--- src/rtl/shift_acc_if.sv ---
// shift_acc_if -- beat input and result output handshakes of shift_acc.
//   in_valid / in_ready / psum        : bit-plane partial-sum stream, MSB plane first
//   out_valid / out_ready / out_data  : accumulated result
// Modports: master = producer/consumer side (drives beats, accepts results),
//           slave  = the accumulator.
interface shift_acc_if #(
    parameter int IN_W  = 13,
    parameter int OUT_W = 21
);
    logic             in_valid;
    logic             in_ready;
    logic [IN_W-1:0]  psum;
    logic             out_valid;
    logic             out_ready;
    logic [OUT_W-1:0] out_data;

    modport master (
        output in_valid, psum, out_ready,
        input  in_ready, out_valid, out_data
    );

    modport slave (
        input  in_valid, psum, out_ready,
        output in_ready, out_valid, out_data
    );
endinterface

--- src/rtl/shift_acc.sv ---
// shift_acc -- bit-serial shift accumulator.
// Combines BITS partial sums (one per bit plane, MSB plane first) into
// acc = sum(psum_i * 2^(BITS-1-i)). In signed mode the MSB plane carries a
// negative weight, giving a two's-complement result.
// Ports:
//   clk    : clock, rising edge
//   rst_n  : asynchronous active-low reset
//   sus    : 1 = signed frame, 0 = unsigned; sampled on the first beat
//   clr    : synchronous frame abort, beats the handshakes in priority
//   busy   : high while a frame is partially accumulated
//   bus    : shift_acc_if.slave (beat stream in, result out)
module shift_acc #(
    parameter int IN_W  = 13,
    parameter int BITS  = 8,
    parameter int OUT_W = IN_W + BITS
) (
    input  logic         clk,
    input  logic         rst_n,
    input  logic         sus,
    input  logic         clr,
    output logic         busy,
    shift_acc_if.slave   bus
);
    localparam int CNT_W = $clog2(BITS + 1);
    localparam logic [CNT_W-1:0] BITS_C = CNT_W'(BITS);

    typedef enum logic [1:0] {
        IDLE,
        ACC,
        DONE
    } state_t;

    state_t           state_reg, state_next;
    logic [OUT_W-1:0] acc_reg, acc_next;
    logic [CNT_W-1:0] cnt_reg, cnt_next;
    logic             sus_q_reg, sus_q_next;

    logic [CNT_W-1:0] cnt_inc;
    logic             ext_sign;
    logic [OUT_W-1:0] ext_val;

    // On the first beat sus_q is not yet loaded, so the live sus input
    // decides the extension; afterwards the latched mode is used.
    assign ext_sign = (state_reg == IDLE) ? sus : sus_q_reg;

    genvar gi;
    generate
        for (gi = 0; gi < OUT_W; gi++) begin : g_ext
            if (gi < IN_W) begin : g_low
                assign ext_val[gi] = bus.psum[gi];
            end else begin : g_high
                assign ext_val[gi] = ext_sign & bus.psum[IN_W-1];
            end
        end
    endgenerate

    assign cnt_inc = cnt_reg + CNT_W'(1);

    always_comb begin
        state_next = state_reg;
        acc_next   = acc_reg;
        cnt_next   = cnt_reg;
        sus_q_next = sus_q_reg;
        if (clr) begin
            state_next = IDLE;
            acc_next   = '0;
            cnt_next   = '0;
            sus_q_next = 1'b0;
        end else begin
            case (state_reg)
                IDLE: begin
                    if (bus.in_valid) begin
                        sus_q_next = sus;
                        // MSB plane has negative weight in signed mode
                        acc_next   = sus ? (-ext_val) : ext_val;
                        cnt_next   = CNT_W'(1);
                        state_next = (BITS_C == CNT_W'(1)) ? DONE : ACC;
                    end
                end
                ACC: begin
                    if (bus.in_valid) begin
                        acc_next = (acc_reg << 1) + ext_val;
                        cnt_next = cnt_inc;
                        if (cnt_inc == BITS_C) begin
                            state_next = DONE;
                        end
                    end
                end
                DONE: begin
                    if (bus.out_ready) begin
                        state_next = IDLE;
                        cnt_next   = '0;
                    end
                end
                default: begin
                    state_next = IDLE;
                end
            endcase
        end
    end

    always_ff @(posedge clk or negedge rst_n) begin
        if (!rst_n) begin
            state_reg <= IDLE;
            acc_reg   <= '0;
            cnt_reg   <= '0;
            sus_q_reg <= 1'b0;
        end else begin
            state_reg <= state_next;
            acc_reg   <= acc_next;
            cnt_reg   <= cnt_next;
            sus_q_reg <= sus_q_next;
        end
    end

    // Result is the accumulator itself, so it also holds through IDLE.
    assign bus.in_ready  = (state_reg != DONE);
    assign bus.out_valid = (state_reg == DONE);
    assign bus.out_data  = acc_reg;
    assign busy          = (state_reg == ACC);
endmodule

--- src/flat_wrapper.sv ---
// flat-port wrapper written by rule: the top's interface ports become plain ports
module shift_acc_flat 
#(
    parameter int IN_W  = 13,
    parameter int BITS  = 8,
    parameter int OUT_W = IN_W + BITS
)
  (clk, rst_n, sus, clr, busy, bus_in_valid, bus_psum, bus_out_ready, bus_in_ready, bus_out_valid, bus_out_data);
  shift_acc_if #(.IN_W(IN_W), .OUT_W(OUT_W)) bus_i ();
  input  logic clk;
  input  logic rst_n;
  input  logic sus;
  input  logic clr;
  output logic busy;
  input wire logic [$bits(bus_i.in_valid)-1:0] bus_in_valid;
  input wire logic [$bits(bus_i.psum)-1:0] bus_psum;
  input wire logic [$bits(bus_i.out_ready)-1:0] bus_out_ready;
  output wire logic [$bits(bus_i.in_ready)-1:0] bus_in_ready;
  output wire logic [$bits(bus_i.out_valid)-1:0] bus_out_valid;
  output wire logic [$bits(bus_i.out_data)-1:0] bus_out_data;
  assign bus_i.in_valid = bus_in_valid;
  assign bus_i.psum = bus_psum;
  assign bus_i.out_ready = bus_out_ready;
  assign bus_in_ready = bus_i.in_ready;
  assign bus_out_valid = bus_i.out_valid;
  assign bus_out_data = bus_i.out_data;
  shift_acc #(.IN_W(IN_W), .BITS(BITS), .OUT_W(OUT_W)) u_core (.clk(clk), .rst_n(rst_n), .sus(sus), .clr(clr), .busy(busy), .bus(bus_i));
endmodule
--- config.mk ---
export PLATFORM = asap7
export DESIGN_NAME = shift_acc_flat
export DESIGN_NICKNAME = d
export VERILOG_FILES = /design/src/rtl/shift_acc_if.sv /design/src/rtl/shift_acc.sv /design/src/flat_wrapper.sv
export SDC_FILE = /design/constraint.sdc
export NUM_CORES = 1
export LEC_CHECK = 0
export BUFFER_PORTS_ARGS = -buffer_cell BUFx2_ASAP7_75t_R
export CORE_ASPECT_RATIO = 0.5
export CORE_MARGIN = 1.2
export CORE_UTILIZATION = 50
export CORNER = TC
export DETAILED_ROUTE_END_ITERATION = 10
export PLACE_DENSITY = 0.7
export SLEW_MARGIN = 30
export SYNTH_ARGS = -nofsm -noshare
export SYNTH_HDL_FRONTEND = slang
export SYNTH_SLANG_ARGS = --single-unit
export TNS_END_PERCENT = 100
--- constraint.sdc ---
# times in ps, capacitances in fF
create_clock -name clk -period 420 [get_ports clk]
set_input_delay 105 -clock clk [delete_from_list [all_inputs] [get_ports clk]]
set_output_delay 105 -clock clk [all_outputs]
set_load 10 [all_outputs]
* Yosys cells after proc, flatten, opt, wreduce, memory -nomap -nowiden
Cells that the tools add are included.
Storage, ports and cells: register bits 28, bits of input ports 19, output and inout bits 24, word-level logic and storage cells 45
Cells by class: eq/ne operators 8, add/subtract/negate cells 3, bitwise gates (word level) 1, reductions and logical operators 9, multiplexer cells 20
Operator list (number):
- $mux W21 | 4
- $pmux W21 S2 | 1
- $add A21 B21 Y21 | 1
- $neg A21 Y21 | 1
- $mux W4 | 4
- $pmux W4 S3 | 1
- $mux W2 | 5
- $reduce_and A4 Y1 | 2
- $ne A3 B2 Y1 const B | 2
- $ne A3 B3 Y1 const B | 2
- $pmux W2 S3 | 1
- $add A4 B1 Y4 const B | 1
- $eq A4 B4 Y1 const B | 1
- $mux W1 | 4
- $reduce_bool A2 Y1 | 2
- $reduce_bool A4 Y1 | 1
- $reduce_and A3 Y1 | 1
- $reduce_bool A3 Y1 | 1
- $eq A2 B1 Y1 const B | 1
- $eq A2 B2 Y1 const B | 1
- $logic_not A2 Y1 | 1
- $ne A2 B2 Y1 const B | 1
- $reduce_and A2 Y1 | 1
- $and A1 B1 Y1 | 1

* Longest topological paths before layout
Gate-level depths: netlist of run 1.
word-level depth 8, gate-level depth with buffers 11

* Worst setup path before layout of run 1
No wires, ideal clock.
kind reg-to-reg, start register u_core.acc_reg[0] (netlist: u_core.bus.out_data[0]), end register u_core.acc_reg[11] (netlist: u_core.bus.out_data[11]), stages on the path, launching flop included 12, library setup time 20.6 ps, buffers on the path 0, data arrival time 381.8 ps, clock period less this slack 402.4 ps, path slack 17.6 ps, cell sequence DFFASRHQNx1 -> INVx1 -> AND2x2 -> FAx1 -> INVx1 -> MAJx2 -> MAJx2 -> AO21x1 -> AO32x1 -> XOR2x2 -> OA211x2 -> AO21x1
On the way: word-level cells in the longest chain between the ends 4
Ends and longest elaborated chain:
- start, declared | line shift_acc.sv:34 | logic [OUT_W-1:0] acc_reg, acc_next;
- start signal, assigned | line shift_acc.sv:110 | acc_reg <= acc_next;
- $add A21 B21 Y21 | line shift_acc.sv:82 | acc_next = (acc_reg << 1) + ext_val;
- $mux W21 | line shift_acc.sv:81 | if (bus.in_valid) begin
- $pmux W21 S2 | line shift_acc.sv:70 | case (state_reg)
- $mux W21 | line shift_acc.sv:64 | if (clr) begin
Every way passes these cells. The select of a mux whose other input is x is not followed. A chain may end at the register's enable or synchronous reset.

* Final worst setup path of run 1
start register u_core.state_reg[1], end output port busy
On the way: word-level cells in the longest chain between the ends 1
Ends and longest elaborated chain:
- start, declared | line shift_acc.sv:33 | state_t state_reg, state_next;
- start signal, assigned | line shift_acc.sv:109 | state_reg <= state_next;
- $eq A2 B1 Y1 | line shift_acc.sv:120 | assign busy = (state_reg == ACC);
- end, declared | line flat_wrapper.sv:14 | output logic busy;
Every way passes these cells.

==> results of run 1 <==
==> path summary, 6_finish.rpt <==
path / to / depth (start not counted)
max: busy / 4
min: u_core.bus.out_data[14] / 1
max reg2reg: u_core.bus.out_data[11] / 11
min reg2reg: u_core.bus.out_data[20] / 2
max in group asynchronous: u_core.bus.out_data[2] / 1
min in group clk: u_core.bus.out_data[20] / 2
==> layer usage <==
layer	up-vias	global-route usage, %	part of all wire [%]
M3	180	17.2	49
M7	-	0	0
M1	1361	-	-
M2	1959	19.4	40
M6	0	0	0
M5	0	1.20	2.1
M4	43	2.22	8.6
==> layout make-up <==
cell class                      instances  area (sq um)  share of cell area, %
Tie cell                               28          1.22                   2.49
Inverter                               48          2.11                   4.29
Tap cell                               48          1.40                   2.84
Sequential cell                        28          10.6                   21.5
Timing Repair Buffer                   52          3.94                   7.99
Clock buffer                            3         0.306                  0.621
Multi-Input combinational cell        264          29.7                   60.2
==> placed cells by master, fill, tap and decap left out, drive strengths merged, types with 5 or more instances in the layout <==
cell type  instances
AO22              15
OR2                5
NOR2              13
XNOR2             36
INV               48
OR3               11
OA21              17
AO21              33
BUF               55
DFFASRHQN         28
NAND2             24
OA211             10
TIEHI             28
AND2              19
OAI21              7
OR4               10
AND3              18
AO32              11
==> critical path: cells and delay by family (launching register included) <==
family | cells | cell delay [ps]
buffers and inverters | 3 | 102
and+or+nand+nor | 1 | 36
DFF | 1 | 96
==> power by group <==
group,total [mW],internal (mW),switching (mW)
sequential,0.0775,0.0648,0.0127
clock,0.0385,0.0132,0.0253
combinational,0.170,0.0769,0.0934
==> synthesized netlist by cell type, drive strengths merged, types with 3 or more instances <==
cell and number:
INV 48, XNOR2 36, AO21 33, DFFASRHQN 28, NAND2 24, BUF 20, AND2 19, AND3 18
OA21 17, AO22 15, NOR2 13, AO32 11, OR3 11, OA211 10, OR4 10, OAI21 7
OR2 5, AND4 4, AO221 4, AOI21 4, OR5 4, XOR2 4, AOI211 3, MAJ 3
OA22 3
==> stage by stage <==
stage / cells / worst slack, ps / util [%]
final: 471 / 19.3 / 57.5
after global routing: 471 / 9.73 / 57.5
after CTS: 470 / 0.421 / 57.4
after detailed placement: 467 / 9.56 / 57.0
after global placement: 467 / 11.3 / 57.0
after floorplan: 388 / 17.6 / -
==> cell families after synthesis <==
group,after synthesis,synth area share [%]
AND/OR/NAND/NOR,109,22.8
flip-flops,28,24.0
XOR/XNOR,40,14.5
AO/OA/AOI/OAI,111,28.5
adder cells (fa/ha/maj),4,1.35
other,1,0.0990
buffers and inverters,68,8.68
==> metrics.md, run 1 <==
| Metric | Value |
|---|---|
| Cells after Synth | `361` |
| Die X | `around 16 um` |
| Final hold slack | `~63 ps` |
| Worst Hold Class | `in2async` |
| Min Tclk post-route | `approximately 400 ps` |
| Max-Cap Viols | `0` |
| Via density | `7.52` |
| Final worst-path cycle share | `roughly 95%` |
| Share of cells above drive strength 1 | `38.3%` |
| Placed cell area | `approximately 50 sq um` |
| Residual DRC | `0` |
| CTS sink cnt | `28` |
| Final ANT Viol Nets | `0` |
| Sequential fraction of the synthesis area | `around a quarter` |
| 1st-pass router iterations | `4` |
| Die area | `142 sq um` |
| Yosys warns | `1` |
| Power density over cell area | `5810 nW/um^2` |
| Most area-consuming cells after synthesis | `DFFASRHQNx1, XNOR2x2, AO21x1` |
| Startpoint Class | `register` |
| Required time worst endpoint | `around 320 ps` |
| Fin. max-slew vios | `0` |
| Outcome | `finished clean` |
| Seq cells post-synth | `28` |
| IO Pins | `43` |
| First-pass GRT wire length | `about 1500 um` |
| Worst Setup SP | `u_core.state_reg[1]` |
| Relative slew slack | `~56%` |
| Largest net degree at the start of global routing | `29` |
| Die height | `approximately 9.0 um` |
| WS Path Type | `reg2out` |
| # setup viols final | `0` |
| Worst VDD drop | `1.66 mV` |
| FFs w/ async S/R, synth | `between 90% and 100%` |
| Leakage | `between 30 and 40 nW` |
| Layout Nets | `445` |
| # H-tree levels | `1` |
| Worst-skew pair later-pin latency | `~57 ps` |
| Slowest-stage cell, CP | `DFFASRHQNx1` |
| Total Power | `0.286 mW` |
| Num CTS Buffers | `3` |
| Final Instance Area | `around 50 sq um` |
| Layout fillers | `between 400 and 500` |
| Crit path DAT | `~300 ps` |
| Vias in the first global route | `about 3200` |
| Post-Syn Area | `between 40 and 50 sq um` |
| Area growth syn-to-layout | `11.6%` |
| Critical path, cell by cell | `NAND2x1 > INVx2 > BUFx3 > BUFx2` |
| Number of flip-flops in the largest register | `21` |
| Total Neg Setup Slack | `0 ps` |
| Setup crit end kind | `primary output` |
| Yosys cell types | `38` |
| IO buf count | `between 40 and 50` |
| TritonCTS clock tree | `built` |
| Global Route Usage Sum | `between 8 and 9%` |
| Reg clk slew, reported paths | `roughly 31 ps` |
| Fmax | `around 2500 MHz` |
| 1st-iter DRT viols | `105` |
| Vias | `between 3000 and 4000` |
| WL M2 | `between 300 and 400 um` |
| DP HPWL | `733 um` |
| M3 routed WL | `464 um` |
| FF-to-FF Start | `u_core.bus.out_data[0]` |
| CTS hold repair buffers | `0` |
| Avg WL per Cell | `roughly 2.0 um` |
| Length of routed M4 wiring | `slightly above 80 um` |
| Core area | `around 86 sq um` |
| Fin. Hold Viols | `0` |
| Largest area contributor in the netlist | `DFFASRHQNx1` |
| GRT Residual Overflow | `0` |
| Worst Clk Skew | `between 2 and 3 ps` |
| RSZ-0062 raised after global routing | `false` |
| Resize count post-CTS | `0` |
| Clk root buf | `BUFx4` |
| N_diodes | `0` |
| Main synth FF type | `DFFASRHQNx1` |
| DRT Wirelength | `between 900 and 1000 um` |
| Post-synth top area share | `24.0%` |
| Row cnt | `24` |
| Setup repair bufs after CTS | `0` |
| Critical path peak fanout | `10` |
| Slowest stage delay, CP | `around 96 ps` |
| Syn Area/Cell | `around 0.12 sq um` |
| GPL Wtd Cong | `0.545` |
| Tightest Pin Transition | `140 ps` |
| Clock buffer depth | `2` |
| Initial Util | `just over 50%` |
| R2R Setup Slk | `49 ps` |
Note: power is estimated with default switching activity, not from simulation.
==> run 2: changes to the inputs <==
--- a/config.mk
+++ b/config.mk
@@ -7,7 +7,7 @@
 export LEC_CHECK = 0
 export BUFFER_PORTS_ARGS = -buffer_cell BUFx2_ASAP7_75t_R
 export CORE_ASPECT_RATIO = 0.5
-export CORE_MARGIN = 1.2
+export CORE_MARGIN = 0.75
 export CORE_UTILIZATION = 50
 export CORNER = TC
 export DETAILED_ROUTE_END_ITERATION = 10
==> metrics.md, run 2 (synthesis results as in run 1) <==
| Metric | Value |
|---|---|
| Outcome | `finished clean (unchanged)` |
| Via density | `7.57 (was 7.52)` |
| Crit path DAT | `295 ps (was 296 ps)` |
| Pre-CTS setup slack | `8.70 ps (was 9.56 ps)` |
| Required time worst endpoint | `315 ps (about the same)` |
| # H-tree levels | `1 (unchanged)` |
| Vias in the first global route | `3357 (was 3228)` |
| Die X | `14.8 um (was 15.7 um)` |
| Reg clk slew, reported paths | `31 ps (about the same)` |
| Fin. max-slew vios | `0 (unchanged)` |
| Avg WL per Cell | `1.99 um (was 2.01 um)` |
| Die area | `121 sq um (was 142 sq um)` |
| Largest net degree at the start of global routing | `29 (unchanged)` |
| Total Power | `0.295 mW (was 0.286 mW)` |
| Resize count post-CTS | `0 (unchanged)` |
| Core area | `86.1 sq um (was 85.7 sq um)` |
| Global Route Usage Sum | `9.87% (was 8.34%)` |
| Worst setup margin | `20.3 ps (was 19.3 ps)` |
| Clk root buf | `BUFx4 (unchanged)` |
| Setup crit end kind | `primary output (unchanged)` |
| Critical path peak fanout | `11 (was 10)` |
| Number of flip-flops in the largest register | `21 (unchanged)` |
| Die height | `8.15 um (was 9.05 um)` |
| First-pass GRT wire length | `1540 um (was 1530 um)` |
| Initial Util | `51.3% (was 51.5%)` |
| GRT Residual Overflow | `0 (unchanged)` |
| IO buf count | `42 (unchanged)` |
| Vias | `3571 (was 3543)` |
| R2R Setup Slk | `47 ps (was 49 ps)` |
| N_diodes | `0 (unchanged)` |
| TritonCTS clock tree | `built (unchanged)` |
| IO Pins | `43 (unchanged)` |
| RSZ-0062 raised after global routing | `false (unchanged)` |
| GPL Wtd Cong | `0.558 (was 0.545)` |
| Relative slew slack | `57.9% (was 56.3%)` |
| Layout Nets | `445 (unchanged)` |
| FF-to-FF Start | `u_core.bus.out_data[0] (unchanged)` |
| CTS sink cnt | `28 (unchanged)` |
| Layout Utilization | `57.5% (about the same)` |
| 1st-pass router iterations | `3 (was 4)` |
| Worst Setup SP | `u_core.state_reg[1] (unchanged)` |
| Residual DRC | `0 (unchanged)` |
| Startpoint Class | `register (unchanged)` |
| Commonest non-fill, non-tap cell in the layout | `INVx1 (unchanged)` |
| Most frequent cells in the layout | `INVx1, BUFx2, XNOR2x2, AO21x1 (unchanged)` |
| Total Neg Setup Slack | `0 ps (unchanged)` |
| Fin. Hold Viols | `0 (unchanged)` |
| Max-Cap Viols | `0 (unchanged)` |
| Row cnt | `24 (unchanged)` |
| Min Tclk post-route | `400 ps (was 401 ps)` |
| Worst-skew pair later-pin latency | `57 ps (about the same)` |
| Share of cells above drive strength 1 | `38.4% (was 38.3%)` |
| DP HPWL | `706 um (was 733 um)` |
| WS Path Type | `reg2out (unchanged)` |
| Area growth syn-to-layout | `11.9% (was 11.6%)` |
| Clock buffer depth | `2 (unchanged)` |
| Leakage | `36.2 nW (was 36.0 nW)` |
| Tightest Pin Transition | `135 ps (was 140 ps)` |
| Worst Clk Skew | `3.12 ps (was 2.99 ps)` |
| Num CTS Buffers | `3 (unchanged)` |
| # setup viols final | `0 (unchanged)` |
| Worst Hold Class | `in2async (unchanged)` |
| Power density over cell area | `5960 nW/um^2 (was 5810 nW/um^2)` |
| DRT Wirelength | `937 um (was 947 um)` |
| 1st-iter DRT viols | `112 (was 105)` |
| Final worst-path cycle share | `95.2% (was 95.4%)` |
| Final ANT Viol Nets | `0 (unchanged)` |
| Worst VDD drop | `1.85 mV (was 1.66 mV)` |
| CTS hold repair buffers | `0 (unchanged)` |
| Setup repair bufs after CTS | `0 (unchanged)` |
| Fmax | `2500 MHz (about the same)` |
==> run 2: area by class of cell <==
| class | count | area [sq um] |
|---|---|---|
| flip-flops and latches | 28 | 10.6 |
| fillers | 492 | 36.6 |
| clock buffers | 4 | 0.481 |
| well taps | 48 | 1.40 |
| multi-input cells | 264 | 29.7 |
| repair buffers | 52 | 3.94 |
| inverters | 48 | 2.11 |
| tie cells | 28 | 1.22 |
==> run 2: path summary, 6_finish.rpt <==
check                      cells after the start                      end
setup / recovery                               4                     busy
hold / removal                                 1   u_core.bus.out_data[0]
setup reg to reg                              11  u_core.bus.out_data[11]
hold reg to reg                                2  u_core.bus.out_data[20]
max in group asynchronous                      1  u_core.bus.out_data[14]
min in group clk                               2  u_core.bus.out_data[20]
==> run 2: per-stage QoR <==
stage | cell area, sq um | hold WS, ps | instances
finish | 49.5 | 63.6 | 472
global route | 49.5 | 67.8 | 472
CTS | 49.5 | 67.0 | 472
detailed placement | 49.0 | 69.0 | 468
global placement | 49.0 | 68.5 | 468
floorplan | 45.4 | 67.1 | 388
==> run 2: critical path, stage by stage (launching register included) <==
cell	delay, ps
DFFASRHQNx1	97
NAND2x1	36
INVx2	23
BUFx3	34
BUFx2	43
==> run 2: layer usage <==
layer	global-route usage [%]	routed length [um]	part of all wire, %	up-vias
M2	23.6	372	40	1955
M5	1.42	19	2.0	0
M4	2.91	90	9.6	30
M3	19.7	453	48	224
M1	-	-	-	1362
M7	0	0	0	-
M6	0	0	0	0
==> run 2: power by group <==
| part | switching, mW | total [mW] | leakage, nW | internal (mW) |
|---|---|---|---|---|
| registers | 0.0129 | 0.0777 | 4.33 | 0.0648 |
| logic | 0.0932 | 0.170 | 31.3 | 0.0769 |
| clock network | 0.0258 | 0.0469 | 0.597 | 0.0211 |
==> run 3: changes to the inputs <==
==> constraint.sdc (replaced) <==
# times in ps, capacitances in fF
create_clock -name clk -period 391 [get_ports clk]
set_input_delay 97.75 -clock clk [delete_from_list [all_inputs] [get_ports clk]]
set_output_delay 97.75 -clock clk [all_outputs]
set_load 5 [all_outputs]
==> metrics.md, run 3 (synthesis results as in run 1) <==
| Metric | Value |
|---|---|
| Outcome | `finished clean (unchanged)` |
| Critical path peak fanout | `4 (was 11)` |
| # H-tree levels | `1 (unchanged)` |
| Initial Util | `51.3% (unchanged)` |
| WS Path Type | `reg2reg (was reg2out)` |
| Setup crit end kind | `register (was primary output)` |
| Relative slew slack | `57.3% (was 57.9%)` |
| Global Route Usage Sum | `10.1% (was 9.87%)` |
| Vias in the first global route | `3326 (was 3357)` |
| Area growth syn-to-layout | `13.9% (was 11.9%)` |
| Fmax | `approximately 2700 MHz` |
| Setup repair bufs after CTS | `0 (unchanged)` |
| Die height | `8.15 um (unchanged)` |
| Final ANT Viol Nets | `0 (unchanged)` |
| Worst-skew pair later-pin latency | `57 ps (about the same)` |
| GRT Residual Overflow | `0 (unchanged)` |
| DP HPWL | `743 um (was 706 um)` |
| Critical path, cell by cell | `INVx1 > AND2x2 > FAx1 > INVx1 > MAJx2 > MAJx2 > AO21x1 > AO32x1 > XOR2x2 > OA211x2 > AO21x1 (was NAND2x1 > INVx2 > BUFx3 > BUFx2)` |
| Min Tclk post-route | `368 ps` |
| Crit path DAT | `410 ps (was 295 ps)` |
| Residual DRC | `0 (unchanged)` |
| Length of routed M4 wiring | `94 um (was 90 um)` |
| Fin. Hold Viols | `0 (unchanged)` |
| Clk root buf | `BUFx4 (unchanged)` |
| Worst Clk Skew | `3.50 ps (was 3.12 ps)` |
| N_diodes | `0 (unchanged)` |
| Reg clk slew, reported paths | `29 ps (was 31 ps)` |
| # setup viols final | `0 (unchanged)` |
| DR top layer | `M5 (unchanged)` |
| Worst VDD drop | `2.13 mV (was 1.85 mV)` |
| Total Power | `0.295 mW (about the same)` |
| Startpoint Class | `register (unchanged)` |
| Layout Nets | `457 (was 445)` |
| Slowest-stage cell, CP | `DFFASRHQNx1 (unchanged)` |
| Worst Hold Class | `in2async (unchanged)` |
| 1st-iter DRT viols | `72 (was 112)` |
| Required time worst endpoint | `432 ps (was 315 ps)` |
| Most frequent cells in the layout | `INVx1, BUFx2, XNOR2x2, AO21x1 (unchanged)` |
| Resize count post-CTS | `0 (unchanged)` |
| Row cnt | `24 (unchanged)` |
| Die X | `14.8 um (unchanged)` |
| GPL Wtd Cong | `0.573 (was 0.558)` |
| Vias | `3601 (was 3571)` |
| Largest net degree at the start of global routing | `29 (unchanged)` |
| Placed cell area | `50.0 sq um (was 49.0 sq um)` |
| Layout Utilization | `58.5% (was 57.5%)` |
| Num CTS Buffers | `3 (unchanged)` |
| Fin. max-slew vios | `0 (unchanged)` |
| CP delay by family, top | `compound AO/OA/AOI/OAI gates (was buffers and inverters)` |
| First-pass GRT wire length | `1560 um (was 1540 um)` |
| CTS sink cnt | `28 (unchanged)` |
| WP buf/inv | `2 (was 3)` |
| Final worst-path cycle share | `between 90% and 100%` |
| Max-Cap Viols | `0 (unchanged)` |
| Clock buffer depth | `2 (unchanged)` |
| Via density | `7.46 (was 7.57)` |
| Total Neg Setup Slack | `0 ps (unchanged)` |
| Final Instance Area | `50.3 sq um (was 49.5 sq um)` |
| RSZ-0062 raised after global routing | `false (unchanged)` |
| Die area | `121 sq um (unchanged)` |
| Tightest Pin Transition | `137 ps (was 135 ps)` |
| Number of flip-flops in the largest register | `21 (unchanged)` |
| TritonCTS clock tree | `built (unchanged)` |
| IO Pins | `43 (unchanged)` |
| Slowest stage delay, CP | `64 ps (was 97 ps)` |
| Core area | `86.1 sq um (unchanged)` |
| Power density over cell area | `5860 nW/um^2 (was 5960 nW/um^2)` |
| Share of cells above drive strength 1 | `40.0% (was 38.4%)` |
| Leakage | `37.4 nW (was 36.2 nW)` |
| WL M2 | `380 um (was 372 um)` |
| 1st-pass router iterations | `3 (unchanged)` |
| Avg WL per Cell | `1.98 um (was 1.99 um)` |
| M3 routed WL | `460 um (was 453 um)` |
| DRT Wirelength | `955 um (was 937 um)` |
| Commonest non-fill, non-tap cell in the layout | `INVx1 (unchanged)` |
| IO buf count | `42 (unchanged)` |
| CTS hold repair buffers | `0 (unchanged)` |
## run 3: metrics by stage
stage,setup WS (ps),hold slack [ps],std cells
after floorplan,11.5,67.1,388
after global placement,-6.48,68.3,480
after global routing,7.88,63.0,483
after detailed placement,-7.65,68.7,480
final,22.9,59.2,483
after CTS,23.6,60.2,483
## run 3: layout make-up
cell class / instances / area (sq um)
well taps: 48 / 1.40
repair buffers: 64 / 4.99
inverters: 48 / 2.11
tie cells: 28 / 1.22
clock buffers: 3 / 0.306
flip-flops and latches: 28 / 10.6
fillers: 490 / 35.8
multi-input cells: 264 / 29.7
## run 3: routing by layer
layer	GRT usage, %	up-vias
M2	24.8	1974
M7	0	-
M4	2.95	32
M3	19.7	210
M1	-	1385
M5	1.53	0
M6	0	0
## run 3: final timing paths
check | start | to | slack [ps] | depth (start not counted)
setup / recovery | u_core.bus.out_data[0] | u_core.bus.out_data[11] | 23 | 11
hold / removal | rst_n | u_core.bus.out_data[3] | 59 | 1
setup reg to reg | u_core.bus.out_data[0] | u_core.bus.out_data[11] | 23 | 11
hold reg to reg | u_core.bus.out_data[20] | u_core.bus.out_data[20] | 67 | 2
max in group asynchronous | rst_n | u_core.state_reg[0] | 304 | 1
min in group clk | u_core.bus.out_data[20] | u_core.bus.out_data[20] | 67 | 2
## run 3: worst reg2reg max path: cells and delay by family, from the launching register on
family          cells  stage delay, ps
flops               1              64
compound gates      4             108
simple gates        1              27
buf+inv             2              35
xor+xnor            1              34
fa+ha+maj           3              86
## run 3: report_power, final
part | internal [mW] | switching (mW) | leakage (nW) | total (mW)
combinational | 0.0846 | 0.0854 | 32.7 | 0.170
sequential | 0.0696 | 0.0141 | 4.33 | 0.0837
clock | 0.0142 | 0.0271 | 0.358 | 0.0413
